### src/rtl/bist_pkg.sv
// Shared types and defaults for the BIST sequencer: FSM state encoding and
// the Moore decode of each state onto the control outputs.
package bist_pkg;

  localparam int DEF_SIG_WIDTH = 4;
  localparam int DEF_CNT_WIDTH = 8;
  localparam logic [DEF_SIG_WIDTH-1:0] DEF_GOLDEN_SIG = 4'b0000;

  typedef enum logic [2:0] {
    IDLE,
    INIT,
    RUN,
    FLUSH,
    COMPARE,
    DONE
  } state_t;

  typedef struct packed {
    logic test_mode;
    logic lfsr_load;
    logic lfsr_en;
    logic misr_clear;
    logic busy;
    logic done;
  } ctl_t;

  function automatic ctl_t decode_state(input state_t s);
    ctl_t c;
    c = '0;
    unique case (s)
      INIT: begin
        c.test_mode  = 1'b1;
        c.lfsr_load  = 1'b1;
        c.misr_clear = 1'b1;
        c.busy       = 1'b1;
      end
      RUN: begin
        c.test_mode = 1'b1;
        c.lfsr_en   = 1'b1;
        c.busy      = 1'b1;
      end
      FLUSH, COMPARE: begin
        c.test_mode = 1'b1;
        c.busy      = 1'b1;
      end
      DONE:    c.done = 1'b1;
      default: c = '0;
    endcase
    return c;
  endfunction

endpackage

### src/rtl/bist_delay_line.sv
// DEPTH-cycle shift register used to align MISR compaction with the CUT
// pipeline; a plain wire when DEPTH is zero.
module bist_delay_line #(
  parameter int DEPTH = 1
) (
  input  logic clock,
  input  logic reset,
  input  logic clear,
  input  logic din,
  output logic dout
);

  if (DEPTH == 0) begin : g_pass
    logic unused_ctl;
    assign unused_ctl = &{1'b0, clock, reset, clear};
    assign dout = din;
  end else begin : g_shift
    logic [DEPTH-1:0] sr_p0;

    always_ff @(posedge clock or posedge reset) begin
      if (reset) begin
        sr_p0 <= '0;
      end else if (clear) begin
        sr_p0 <= '0;
      end else begin
        sr_p0 <= (sr_p0 << 1) | DEPTH'(din);
      end
    end

    assign dout = sr_p0[DEPTH-1];
  end

endmodule

### src/rtl/bist_controller.sv
// BIST sequencer: seeds the LFSR, clears the MISR, runs a fixed pattern
// count, flushes the CUT pipeline and compares the final signature.
module bist_controller
  import bist_pkg::*;
#(
  parameter int N_PATTERNS = 15,
  parameter int CNT_WIDTH  = DEF_CNT_WIDTH,
  parameter int SIG_WIDTH  = DEF_SIG_WIDTH,
  parameter int LATENCY    = 1,
  parameter logic [SIG_WIDTH-1:0] GOLDEN_SIG = SIG_WIDTH'(DEF_GOLDEN_SIG)
) (
  input  logic                 clock,
  input  logic                 reset,
  input  logic                 start,
  input  logic                 abort,
  input  logic [SIG_WIDTH-1:0] signature,
  output logic                 test_mode,
  output logic                 lfsr_load,
  output logic                 lfsr_en,
  output logic                 misr_clear,
  output logic                 misr_en,
  output logic                 busy,
  output logic                 done,
  output logic                 pass
);

  if (N_PATTERNS < 1 || longint'(N_PATTERNS) >= (longint'(1) << CNT_WIDTH)) begin : g_bad_np
    $error("bist_controller: N_PATTERNS out of range for CNT_WIDTH");
  end
  if (LATENCY < 0 || longint'(LATENCY) >= (longint'(1) << CNT_WIDTH)) begin : g_bad_lat
    $error("bist_controller: LATENCY out of range for CNT_WIDTH");
  end

  localparam logic [CNT_WIDTH-1:0] CNT_RUN   = CNT_WIDTH'(N_PATTERNS - 1);
  localparam logic [CNT_WIDTH-1:0] CNT_FLUSH = CNT_WIDTH'(LATENCY - 1);

  state_t               state;
  state_t               state_next;
  ctl_t                 ctl_next;
  logic [CNT_WIDTH-1:0] cnt;
  logic                 dly_clear;

  always_comb begin
    state_next = state;
    unique case (state)
      IDLE:    if (start) state_next = INIT;
      INIT:    state_next = abort ? IDLE : RUN;
      RUN: begin
        if (abort) state_next = IDLE;
        else if (cnt == '0) state_next = (LATENCY > 0) ? FLUSH : COMPARE;
      end
      FLUSH: begin
        if (abort) state_next = IDLE;
        else if (cnt == '0) state_next = COMPARE;
      end
      COMPARE: state_next = abort ? IDLE : DONE;
      DONE:    if (start) state_next = INIT;
      default: state_next = IDLE;
    endcase
  end

  // Outputs are registered from the next state so they are glitch-free Moore.
  assign ctl_next  = decode_state(state_next);
  assign dly_clear = (state_next == IDLE);

  always_ff @(posedge clock or posedge reset) begin
    if (reset) begin
      state      <= IDLE;
      cnt        <= '0;
      test_mode  <= 1'b0;
      lfsr_load  <= 1'b0;
      lfsr_en    <= 1'b0;
      misr_clear <= 1'b0;
      busy       <= 1'b0;
      done       <= 1'b0;
      pass       <= 1'b0;
    end else begin
      state      <= state_next;
      test_mode  <= ctl_next.test_mode;
      lfsr_load  <= ctl_next.lfsr_load;
      lfsr_en    <= ctl_next.lfsr_en;
      misr_clear <= ctl_next.misr_clear;
      busy       <= ctl_next.busy;
      done       <= ctl_next.done;

      if (state_next == INIT) begin
        cnt <= CNT_RUN;
      end else if (state == RUN && state_next == FLUSH) begin
        cnt <= CNT_FLUSH;
      end else if (state_next == state && (state == RUN || state == FLUSH)) begin
        cnt <= cnt - 1'b1;
      end else if (state_next == IDLE) begin
        cnt <= '0;
      end

      if (state == COMPARE && state_next == DONE) begin
        pass <= (signature == GOLDEN_SIG);
      end else if (state_next != DONE) begin
        pass <= 1'b0;
      end
    end
  end

  // lfsr_en is delayed by the CUT depth so compaction sees matching responses.
  bist_delay_line #(
    .DEPTH(LATENCY)
  ) u_misr_dly (
    .clock(clock),
    .reset(reset),
    .clear(dly_clear),
    .din  (lfsr_en),
    .dout (misr_en)
  );

endmodule

### config.mk
export PLATFORM = asap7
export DESIGN_NAME = bist_controller
export DESIGN_NICKNAME = d
export VERILOG_FILES = /design/src/rtl/bist_pkg.sv /design/src/rtl/bist_delay_line.sv /design/src/rtl/bist_controller.sv
export SDC_FILE = /design/constraint.sdc
export NUM_CORES = 1
export LEC_CHECK = 0
export ABC_AREA = 1
export BUFFER_PORTS_ARGS = -buffer_cell BUFx2_ASAP7_75t_R
export CAP_MARGIN = 20
export CORE_MARGIN = 1.5
export CORE_UTILIZATION = 50
export CORNER = BC
export CTS_BUF_LIST = BUFx16f_ASAP7_75t_R
export CTS_CLUSTER_SIZE = 16
export DETAILED_ROUTE_END_ITERATION = 6
export GPL_ROUTABILITY_DRIVEN = 0
export GPL_TIMING_DRIVEN = 0
export PLACE_DENSITY_LB_ADDON = 0.25
export SYNTH_ARGS = -nofsm -noshare
export SYNTH_HDL_FRONTEND = slang
export SYNTH_SLANG_ARGS = --single-unit
### constraint.sdc
# times in ps, capacitances in fF
create_clock -name clock -period 214 [get_ports clock]
set_input_delay 21.4 -clock clock [delete_from_list [all_inputs] [get_ports clock]]
set_output_delay 21.4 -clock clock [all_outputs]
set_load 2 [all_outputs]
==> impl_metrics.json, run 1 <==
{
  "io_pins": 16,
  "hold_path_class": "in -> reg",
  "firstDrtPassIters": 2,
  "ys_warn_count": 1,
  "power.leakage_uw": 0.0105,
  "cp.required_ps": 228,
  "worstSetupEndpointType": "flip-flop",
  "synth_compound_area_frac": 0.190,
  "synth_cells": 105,
  "grtUsageTotal": 0.0434,
  "cts_root_buf": "BUFx16f",
  "totalWireLength_um": 230,
  "port_buffers": 15,
  "yosysUniqueCellTypes": 21,
  "clkPwrFrac": 0.212,
  "p_comb_frac": 0.562,
  "clock_skew_ps": 1.21,
  "startpoint": "cnt[1]$_DFFE_PP0P_",
  "final_area_um2": 19.8,
  "grt_overflow_total": 0,
  "p_int_uw": 492,
  "holdPathEnd": "pass$_DFFE_PP0P_",
  "arrival_ps": 216,
  "wl_per_cell_um": 1.22,
  "nets": 159,
  "dpl_cell_area_um2": 17.9,
  "hold-path-cell-count": 3,
  "die_w_um": 8.48,
  "ir_drop_mv": 20.4,
  "synth_seq_cells": 17,
  "synth_top_area_cell": "DFFASRHQNx1",
  "htreeDepth": 1,
  "synth-xor-area-share": 0.0428,
  "die_area_um2": 71.9,
  "worst_pin_slew_ps": 102,
  "synth_top_cell_area_share": 0.430,
  "power_switching_uw": 355,
  "antenna_cells": 0,
  "netlist_area_um2": 15.0,
  "tritoncts": "built",
  "synthAdderAreaFrac": 0,
  "setup_viol": 0,
  "clkSinkCount": 17,
  "grt_pass1_vias": 933,
  "hold_violations": 0,
  "grt_max_degree": 18,
  "r2r_end": "cnt[4]$_DFFE_PP0P_",
  "critical_path_class": "reg -> reg",
  "min_period_ps": 203,
  "p_sw_frac": 0.419,
  "hp-start": "signature[2]",
  "dieHeight_um": 8.48,
  "r2r_cells": 9,
  "r2r-start": "cnt[1]$_DFFE_PP0P_",
  "crit_path_start_kind": "flip-flop",
  "ant_nets": 0,
  "rrSetupSlack_ps": 11,
  "fmax_mhz": 4930,
  "cts_buffers": 3,
  "maxSlewHeadroom": 0.680,
  "p_per_area_mw_per_mm2": 42700,
  "ctsHoldBuffers": 0,
  "synth_comb_area_leader": "simple AND/OR/NAND/NOR gates",
  "synthTopCellsByArea": "DFFASRHQNx1 (43%), OAI21x1 (12%), AOI21x1 (6.2%)",
  "ys_seq_area_frac": 0.430,
  "max_cap_viol_count": 0,
  "rsz0062_at_grt": "no",
  "drc": 0,
  "path_max_fanout": 8,
  "drive_gt1_frac": 0.347,
  "clk_pin_slew_ps": 7,
  "sequentialPowerShare": 0.225,
  "synthSimpleGateAreaFrac": 0.259,
  "clock_latency_ps": 28,
  "cts_max_path_buffers": 2,
  "fin_crit_sh": 0.948,
  "coreArea_um2": 28.0,
  "grt_pass1_wl_um": 387,
  "status": "completed",
  "viasPerCell": 5.14,
  "rows": 19,
  "pre_cts_ws_ps": -7.52,
  "vias": 966,
  "finalMaxSlewViolations": 0,
  "dp_hpwl_um": 185,
  "fin_ws_ps": 11.2,
  "start_util": 0.536,
  "syn_to_final_growth_pct": 32.1,
  "syn_avg_cell_area_um2": 0.143,
  "initialDrtViolationCount": 8
}
[cell usage in the layout (no fill, tap or decap)]
cell / Yosys / final
NAND2x1: 10 / 10
AND2x2: 5 / 5
NAND2x2: 6 / 6
NOR3x1: 1 / 1
BUFx3: 2 / 12
OR4x1: 1 / 1
AOI211x1: 1 / 1
DFFASRHQNx1: 17 / 17
NAND3x1: 1 / 1
NOR2x2: 2 / 2
AOI21x1: 8 / 8
INVx1: 17 / 16
XOR2x2: 1 / 1
BUFx2: 2 / 17
BUFx16f: 0 / 3
OR5x1: 1 / 1
OAI21x1: 15 / 15
AND3x1: 3 / 3
NOR2x1: 7 / 7
XNOR2x2: 3 / 3
TIEHIx1: 1 / 17
INVx2: 1 / 3
[cell usage after synthesis, drive strengths merged]
| master | count |
|---|---|
| INV | 18 |
| DFFASRHQN | 17 |
| NAND2 | 16 |
| OAI21 | 15 |
| NOR2 | 9 |
| AOI21 | 8 |
| AND2 | 5 |
| BUF | 4 |
| AND3 | 3 |
| XNOR2 | 3 |
| AOI211 | 1 |
| NAND3 | 1 |
| NOR3 | 1 |
| OR4 | 1 |
| OR5 | 1 |
| TIEHI | 1 |
| XOR2 | 1 |
[state kept, by name (all words and copies together), names as in the netlist]
signal / flops
u_misr_dly.dout: 1
lfsr_en: 1
done: 1
cnt: 8
misr_clear: 1
state: 3
pass: 1
busy: 1
[routing by layer]
metal | track usage | routed length, um
M4 | 0.0158 | 18
M7 | 0 | 0
M5 | 0.0239 | 15
M3 | 0.0903 | 118
M6 | 0 | 0
M2 | 0.0822 | 77
[how the worst max path moves through the flow]
stage	endpoint	slack, ps	cells after the start
after floorplan	cnt[0]$_DFFE_PP0P_	7	9
after global placement	cnt[4]$_DFFE_PP0P_	-5	9
after detailed placement	cnt[5]$_DFFE_PP0P_	-8	9
after CTS	cnt[5]$_DFFE_PP0P_	0.6	9
after global routing	cnt[5]$_DFFE_PP0P_	2	9
final	cnt[4]$_DFFE_PP0P_	11	9
[power groups by stage]
stage	Sequential (uW)	Clock [uW]	Combinational, uW
2_1_floorplan	204	0	374
3_3_place_gp	207	0	419
3_5_place_dp	208	0	425
4_1_cts	194	181	458
5_1_grt	193	185	499
6_report	191	179	476
[cells by family after synthesis]
logic type | count (synthesis)
AND/OR/NAND/NOR | 37
AO/OA/AOI/OAI | 24
buffers and inverters | 22
flip-flops | 17
XOR/XNOR | 4
other | 1
[stage by stage]
| stage | setup TNS, ps | instances | util | power [uW] | hold WS (ps) |
|---|---|---|---|---|---|
| after floorplan | 0 | 121 | - | 578 | 28.3 |
| after global placement | -35.8 | 174 | 0.640 | 626 | 38.0 |
| after detailed placement | -52.9 | 174 | 0.640 | 633 | 38.2 |
| after CTS | 0 | 182 | 0.689 | 832 | 9.77 |
| after global routing | 0 | 188 | 0.708 | 877 | 10.6 |
| final | 0 | 188 | 0.708 | 846 | 9.79 |
[critical path, stage by stage (launching register included)]
cell	delay, ps
DFFASRHQNx1	48
NAND2x2	17
NOR2x2	17
NAND2x2	17
OAI21x1	15
INVx2	11
AOI21x1	13
NAND2x2	16
NAND2x2	17
OAI21x1	12
[timing repair]
action	CTS	global route
gates cloned	0	0
pin swaps	0	1
setup endpoints to repair	8	8
setup buffers	4	6
resized for setup	0	1
[final cells by class]
cell class                 count  area, um2
buffer                         4      0.321
clock buffer                   3      0.962
clock inverter                 1     0.0583
fill                         140       8.16
inverter                      18      0.816
multi-input combinational     65       7.39
sequential                    17       6.44
tap                           38       1.11
tie                           17      0.744
timing repair buffer          25       1.97
No activity file was read; power rests on OpenSTA's default activity.
==> run 2, diff against run 1 <==
- CORE_UTILIZATION: 50 -> 51
==> run 2 against run 1 <==
  * Non-clock buffer count down 1
  * Final cell count decreased by 0.53%
  * Critical path depth unchanged
  * Clock power is essentially flat
  * Final area shrank 0.51%
  * Clock skew barely moved
  * Worst setup slack worse by 1.2 ps
  * Routed wire length increased by 6.5%
  * Flip-flop and latch count stayed put
  * Clock-buffer cell count did not move
  * Sequential share of layout area is 0.17 points higher
  * Sequential power about the same
  * Largest cell class unchanged
==> impl_metrics.json, run 2 (synthesis gave the netlist of run 1 again) <==
{
  "status": "completed",
  "crit_path_start_kind": "flip-flop",
  "min_period_ps": 204,
  "dp_hpwl_um": 197,
  "clock_latency_ps": 28,
  "syn_to_final_growth_pct": 31.4,
  "vias": 967,
  "drc": 0,
  "cts_buffers": 3,
  "coreArea_um2": 27.7,
  "die_w_um": 8.42,
  "dieHeight_um": 8.42,
  "power.leakage_uw": 0.0103,
  "n_fill_cell": 137,
  "reg_top3": "cnt x8, state x3",
  "final_cells": 187,
  "nets": 158,
  "pre_cts_ws_ps": -8.06,
  "clk_pin_slew_ps": 7,
  "cts_max_path_buffers": 2,
  "cts_root_buf": "BUFx16f",
  "critical_path_class": "reg -> reg",
  "worstSetupEndpointType": "flip-flop",
  "grt_overflow_total": 0,
  "largest_reg_flops": 8,
  "grtUsageTotal": 0.0452,
  "totalWireLength_um": 245,
  "arrival_ps": 218,
  "ctsHoldBuffers": 0,
  "top_register": "cnt",
  "max_cap_viol_count": 0,
  "crit_path_max_incr_delay_ps": 48,
  "clkSinkCount": 17,
  "viasPerCell": 5.17,
  "cp.required_ps": 228,
  "fmax_mhz": 4900,
  "tritoncts": "built",
  "path_max_fanout": 8,
  "cp_cell_sequence": "NAND2x2, NOR2x2, NAND2x2, OAI21x1, INVx2, AOI21x1, NAND2x2, NAND2x2, OAI21x1",
  "maxSlewHeadroom": 0.672,
  "p_per_area_mw_per_mm2": 42800,
  "setup_viol": 0,
  "grt_pass1_vias": 914,
  "final_util": 0.712,
  "timing.critical_path.mode_cell": "NAND2x2",
  "firstDrtPassIters": 2,
  "hold_violations": 0,
  "antenna_cells": 0,
  "clock_skew_ps": 1.19,
  "start_util": 0.542,
  "final_cell_mix": "INVx1 (17), BUFx2 (17), DFFASRHQNx1 (17), TIEHIx1 (17), OAI21x1 (15)",
  "worst_pin_slew_ps": 105,
  "dp.cells": 174,
  "wl_per_cell_um": 1.31,
  "initialDrtViolationCount": 1,
  "ant_nets": 0,
  "htreeDepth": 1,
  "drive_gt1_frac": 0.336,
  "finalMaxSlewViolations": 0,
  "fin_crit_sh": 0.953,
  "ir_drop_mv": 18.6,
  "die_area_um2": 70.9,
  "port_buffers": 15,
  "cp_slowest_cell": "DFFASRHQNx1",
  "grt_pass1_wl_um": 391,
  "fin_ws_ps": 10.1,
  "rows": 19,
  "hold_path_class": "in -> reg",
  "grt_max_degree": 18,
  "rsz0062_at_grt": "no",
  "io_pins": 16
}
[run 2: changes by cell type in the layout (fill, tap and decap cells not counted), sizes merged]
cell and delta:
BUF -1
[run 2: final cells by class]
class	instances	area, um2	area share
buffer	4	0.321	0.0163
clock buffer	3	0.962	0.0488
clock inverter	1	0.0437	0.00222
inverter	18	0.816	0.0414
multi-input combinational	65	7.39	0.375
sequential	17	6.44	0.327
tap	38	1.11	0.0562
tie	17	0.744	0.0377
timing repair buffer	24	1.88	0.0954
[run 2: through the flow]
step,cell area (um2),setup TNS (ps),total power [uW],hold WS [ps]
4_1_cts,19.3,0,832,10.2
5_1_grt,19.7,0,873,10.4
2_1_floorplan,15.7,0,578,28.3
3_3_place_gp,17.9,-35.6,625,38.0
6_report,19.7,0,844,10.2
3_5_place_dp,17.9,-55.9,635,40.1
[run 2: repair_timing]
action,CTS,global route
pin swaps,0,1
resized for setup,0,1
setup buffers,4,5
setup endpoints to repair,8,8
[run 2: routing by layer]
metal | GRT usage | vias up | wire length (um)
M2 | 0.0849 | 501 | 82
M1 | - | 397 | -
M4 | 0.0171 | 15 | 18
M5 | 0.0258 | 0 | 18
M6 | 0 | 0 | 0
M3 | 0.0935 | 54 | 125
M7 | 0 | - | 0
[run 2: final timing paths]
path                                          from                  to  slack (ps)  depth (start not counted)
worst max-delay path            cnt[1]$_DFFE_PP0P_  cnt[5]$_DFFE_PP0P_          10                          9
worst min-delay path                  signature[2]    pass$_DFFE_PP0P_          10                          3
worst max register to register  cnt[1]$_DFFE_PP0P_  cnt[5]$_DFFE_PP0P_          10                          9
worst min register to register    pass$_DFFE_PP0P_    pass$_DFFE_PP0P_          40                          1
max in group asynchronous                    reset  cnt[7]$_DFFE_PP0P_         179                          2
min in group asynchronous                    reset      done$_DFF_PP0_          17                          2
[run 2: where the power goes]
part           total, uW  internal [uW]  switching [uW]
Combinational        476            200             276
Sequential           190            162            28.8
Clock                177            129            48.7
[run 2: worst max-delay path: cells and delay by family, from the launching register on]
family,cells,cell delay [ps]
buffers and inverters,1,11
flip-flops,1,48
AO/OA/AOI/OAI,3,42
AND/OR/NAND/NOR,5,84
==> run 3, diff against run 2 <==
- CELL_PAD_IN_SITES_DETAIL_PLACEMENT: default -> 1
- CELL_PAD_IN_SITES_GLOBAL_PLACEMENT: default -> 1
- CORE_UTILIZATION: 51 -> 41
==> run 3 against run 2 <==
  * Final area increased by 1.4%
  * Highest routed layer unchanged
  * Clock skew decreased by 0.057 ps
  * Via count increased by 5.2%
  * Critical path type unchanged
==> impl_metrics.json, run 3 (synthesis gave the netlist of run 1 again) <==
{
  "status": "completed",
  "htreeDepth": 1,
  "cp_slowest_cell": "DFFASRHQNx1",
  "grt_overflow_total": 0,
  "crit_buf_inv": 1,
  "maxSlewHeadroom": 0.669,
  "drt-m2-wl_um": 98,
  "arrival_ps": 220,
  "ir_drop_mv": 9.57,
  "final_area_um2": 20.0,
  "worst_pin_slew_ps": 106,
  "grt_pass1_wl_um": 438,
  "top_register": "cnt",
  "grtUsageTotal": 0.0433,
  "io_pins": 16,
  "clkSinkCount": 17,
  "timing.critical_path.mode_cell": "NAND2x2",
  "tritoncts": "built",
  "ant_nets": 0,
  "nets": 159,
  "reg_top3": "cnt x8, state x3",
  "vias": 1017,
  "cts_buffers": 3,
  "power.leakage_uw": 0.0105,
  "fmax_mhz": 4850,
  "cts_max_path_buffers": 2,
  "die_w_um": 9.05,
  "crit_path_start_kind": "flip-flop",
  "port_buffers": 15,
  "m3_length_um": 138,
  "dp_hpwl_um": 200,
  "cts_root_buf": "BUFx16f",
  "clk_pin_slew_ps": 8,
  "clock_latency_ps": 28,
  "fin_crit_sh": 0.964,
  "coreArea_um2": 34.0,
  "firstDrtPassIters": 2,
  "largest_reg_flops": 8,
  "worstSetupEndpointType": "flip-flop",
  "min_period_ps": 206,
  "rows": 21,
  "dpl_cell_area_um2": 18.0,
  "critical_path_class": "reg -> reg",
  "drc": 0,
  "hold_ws_ps": 9.76,
  "dieHeight_um": 9.05,
  "die_area_um2": 81.9,
  "wl_m4_um": 18,
  "finalMaxSlewViolations": 0,
  "totalWireLength_um": 271,
  "drive_gt1_frac": 0.353,
  "hold_path_class": "in -> reg",
  "cp.required_ps": 228,
  "grt_pass1_vias": 1055,
  "antenna_cells": 0,
  "p_per_area_mw_per_mm2": 43100,
  "clock_skew_ps": 1.13,
  "ctsHoldBuffers": 0,
  "max_cap_viol_count": 0,
  "start_util": 0.441,
  "wl_per_cell_um": 1.41,
  "syn_to_final_growth_pct": 33.2,
  "final_cell_mix": "BUFx2 (17), DFFASRHQNx1 (17), TIEHIx1 (17), INVx1 (16), OAI21x1 (15)",
  "cp_top_family": "simple AND/OR/NAND/NOR gates",
  "path_max_fanout": 8,
  "grt_max_degree": 18,
  "initialDrtViolationCount": 14,
  "viasPerCell": 5.30,
  "hold_violations": 0,
  "setup_viol": 0,
  "cp_cell_sequence": "NAND2x1, NOR2x1, NAND2x2, OAI21x1, INVx2, AOI21x1, NAND2x2, NAND2x2, OAI21x1",
  "crit_path_max_incr_delay_ps": 48
}
==> run 3: cell types whose count changed in the layout (fill, tap and decap cells not counted), sizes merged <==
cell / previous run / this run
BUF: 31 / 32
==> run 3: final cells by class <==
| type | instances | area, um2 |
|---|---|---|
| clock inverters | 1 | 0.0583 |
| tie cells | 17 | 0.744 |
| flip-flops and latches | 17 | 6.44 |
| well taps | 42 | 1.22 |
| multi-input cells | 65 | 7.45 |
| clock buffers | 3 | 0.962 |
| inverters | 18 | 0.816 |
| fillers | 250 | 14.0 |
| repair buffers | 25 | 1.97 |
| plain buffers | 4 | 0.321 |
==> run 3: where the power goes <==
group | leakage, uW | total, uW | internal (uW) | switching (uW)
logic | 0.00770 | 492 | 205 | 287
registers | 0.00182 | 189 | 162 | 27.8
clock network | 0.00101 | 181 | 129 | 52.0
total | 0.0105 | 862 | 495 | 367
==> run 3: what timing repair did <==
action                     4_1_cts  5_1_grt
gates resized for setup          0        2
pin swaps                        0        3
setup endpoints to repair        8        8
setup buffers                    7        3
==> run 3: worst paths after layout <==
| check | startpoint | endpoint | slack (ps) | depth (start not counted) |
|---|---|---|---|---|
| setup reg to reg | cnt[7]$_DFFE_PP0P_ | cnt[1]$_DFFE_PP0P_ | 8 | 9 |
| min in group asynchronous | reset | done$_DFF_PP0_ | 16 | 2 |
| setup / recovery | cnt[7]$_DFFE_PP0P_ | cnt[1]$_DFFE_PP0P_ | 8 | 9 |
| hold / removal | signature[2] | pass$_DFFE_PP0P_ | 10 | 3 |
| max in group asynchronous | reset | state[1]$_DFF_PP0_ | 178 | 2 |
| hold reg to reg | pass$_DFFE_PP0P_ | pass$_DFFE_PP0P_ | 39 | 1 |
==> run 3: metrics by stage <==
| step | setup slack [ps] | TNS (ps) | instances | power [uW] | util |
|---|---|---|---|---|---|
| after floorplan | 7.19 | 0 | 121 | 578 | - |
| after global placement | -5.75 | -43.6 | 178 | 628 | 0.530 |
| after detailed placement | -10.7 | -82.7 | 178 | 638 | 0.530 |
| after CTS | 1.42 | 0 | 189 | 848 | 0.578 |
| after global routing | -1.34 | -2.83 | 192 | 892 | 0.588 |
| final | 7.62 | 0 | 192 | 862 | 0.588 |
==> run 3: worst reg2reg max path, stage by stage, from the launching register on <==
cell         delay (ps)
DFFASRHQNx1          48
NAND2x1              14
NOR2x1               18
NAND2x2              19
OAI21x1              16
INVx2                12
AOI21x1              14
NAND2x2              18
NAND2x2              18
OAI21x1              13
==> run 3: per-layer routing <==
layer | vias to the layer above | global-route usage | part of all wire
M5 | 0 | 0.0224 | 0.059
M2 | 566 | 0.0846 | 0.36
M7 | - | 0 | 0
M4 | 16 | 0.0128 | 0.066
M1 | 399 | - | -
M6 | 0 | 0 | 0
M3 | 36 | 0.0916 | 0.51
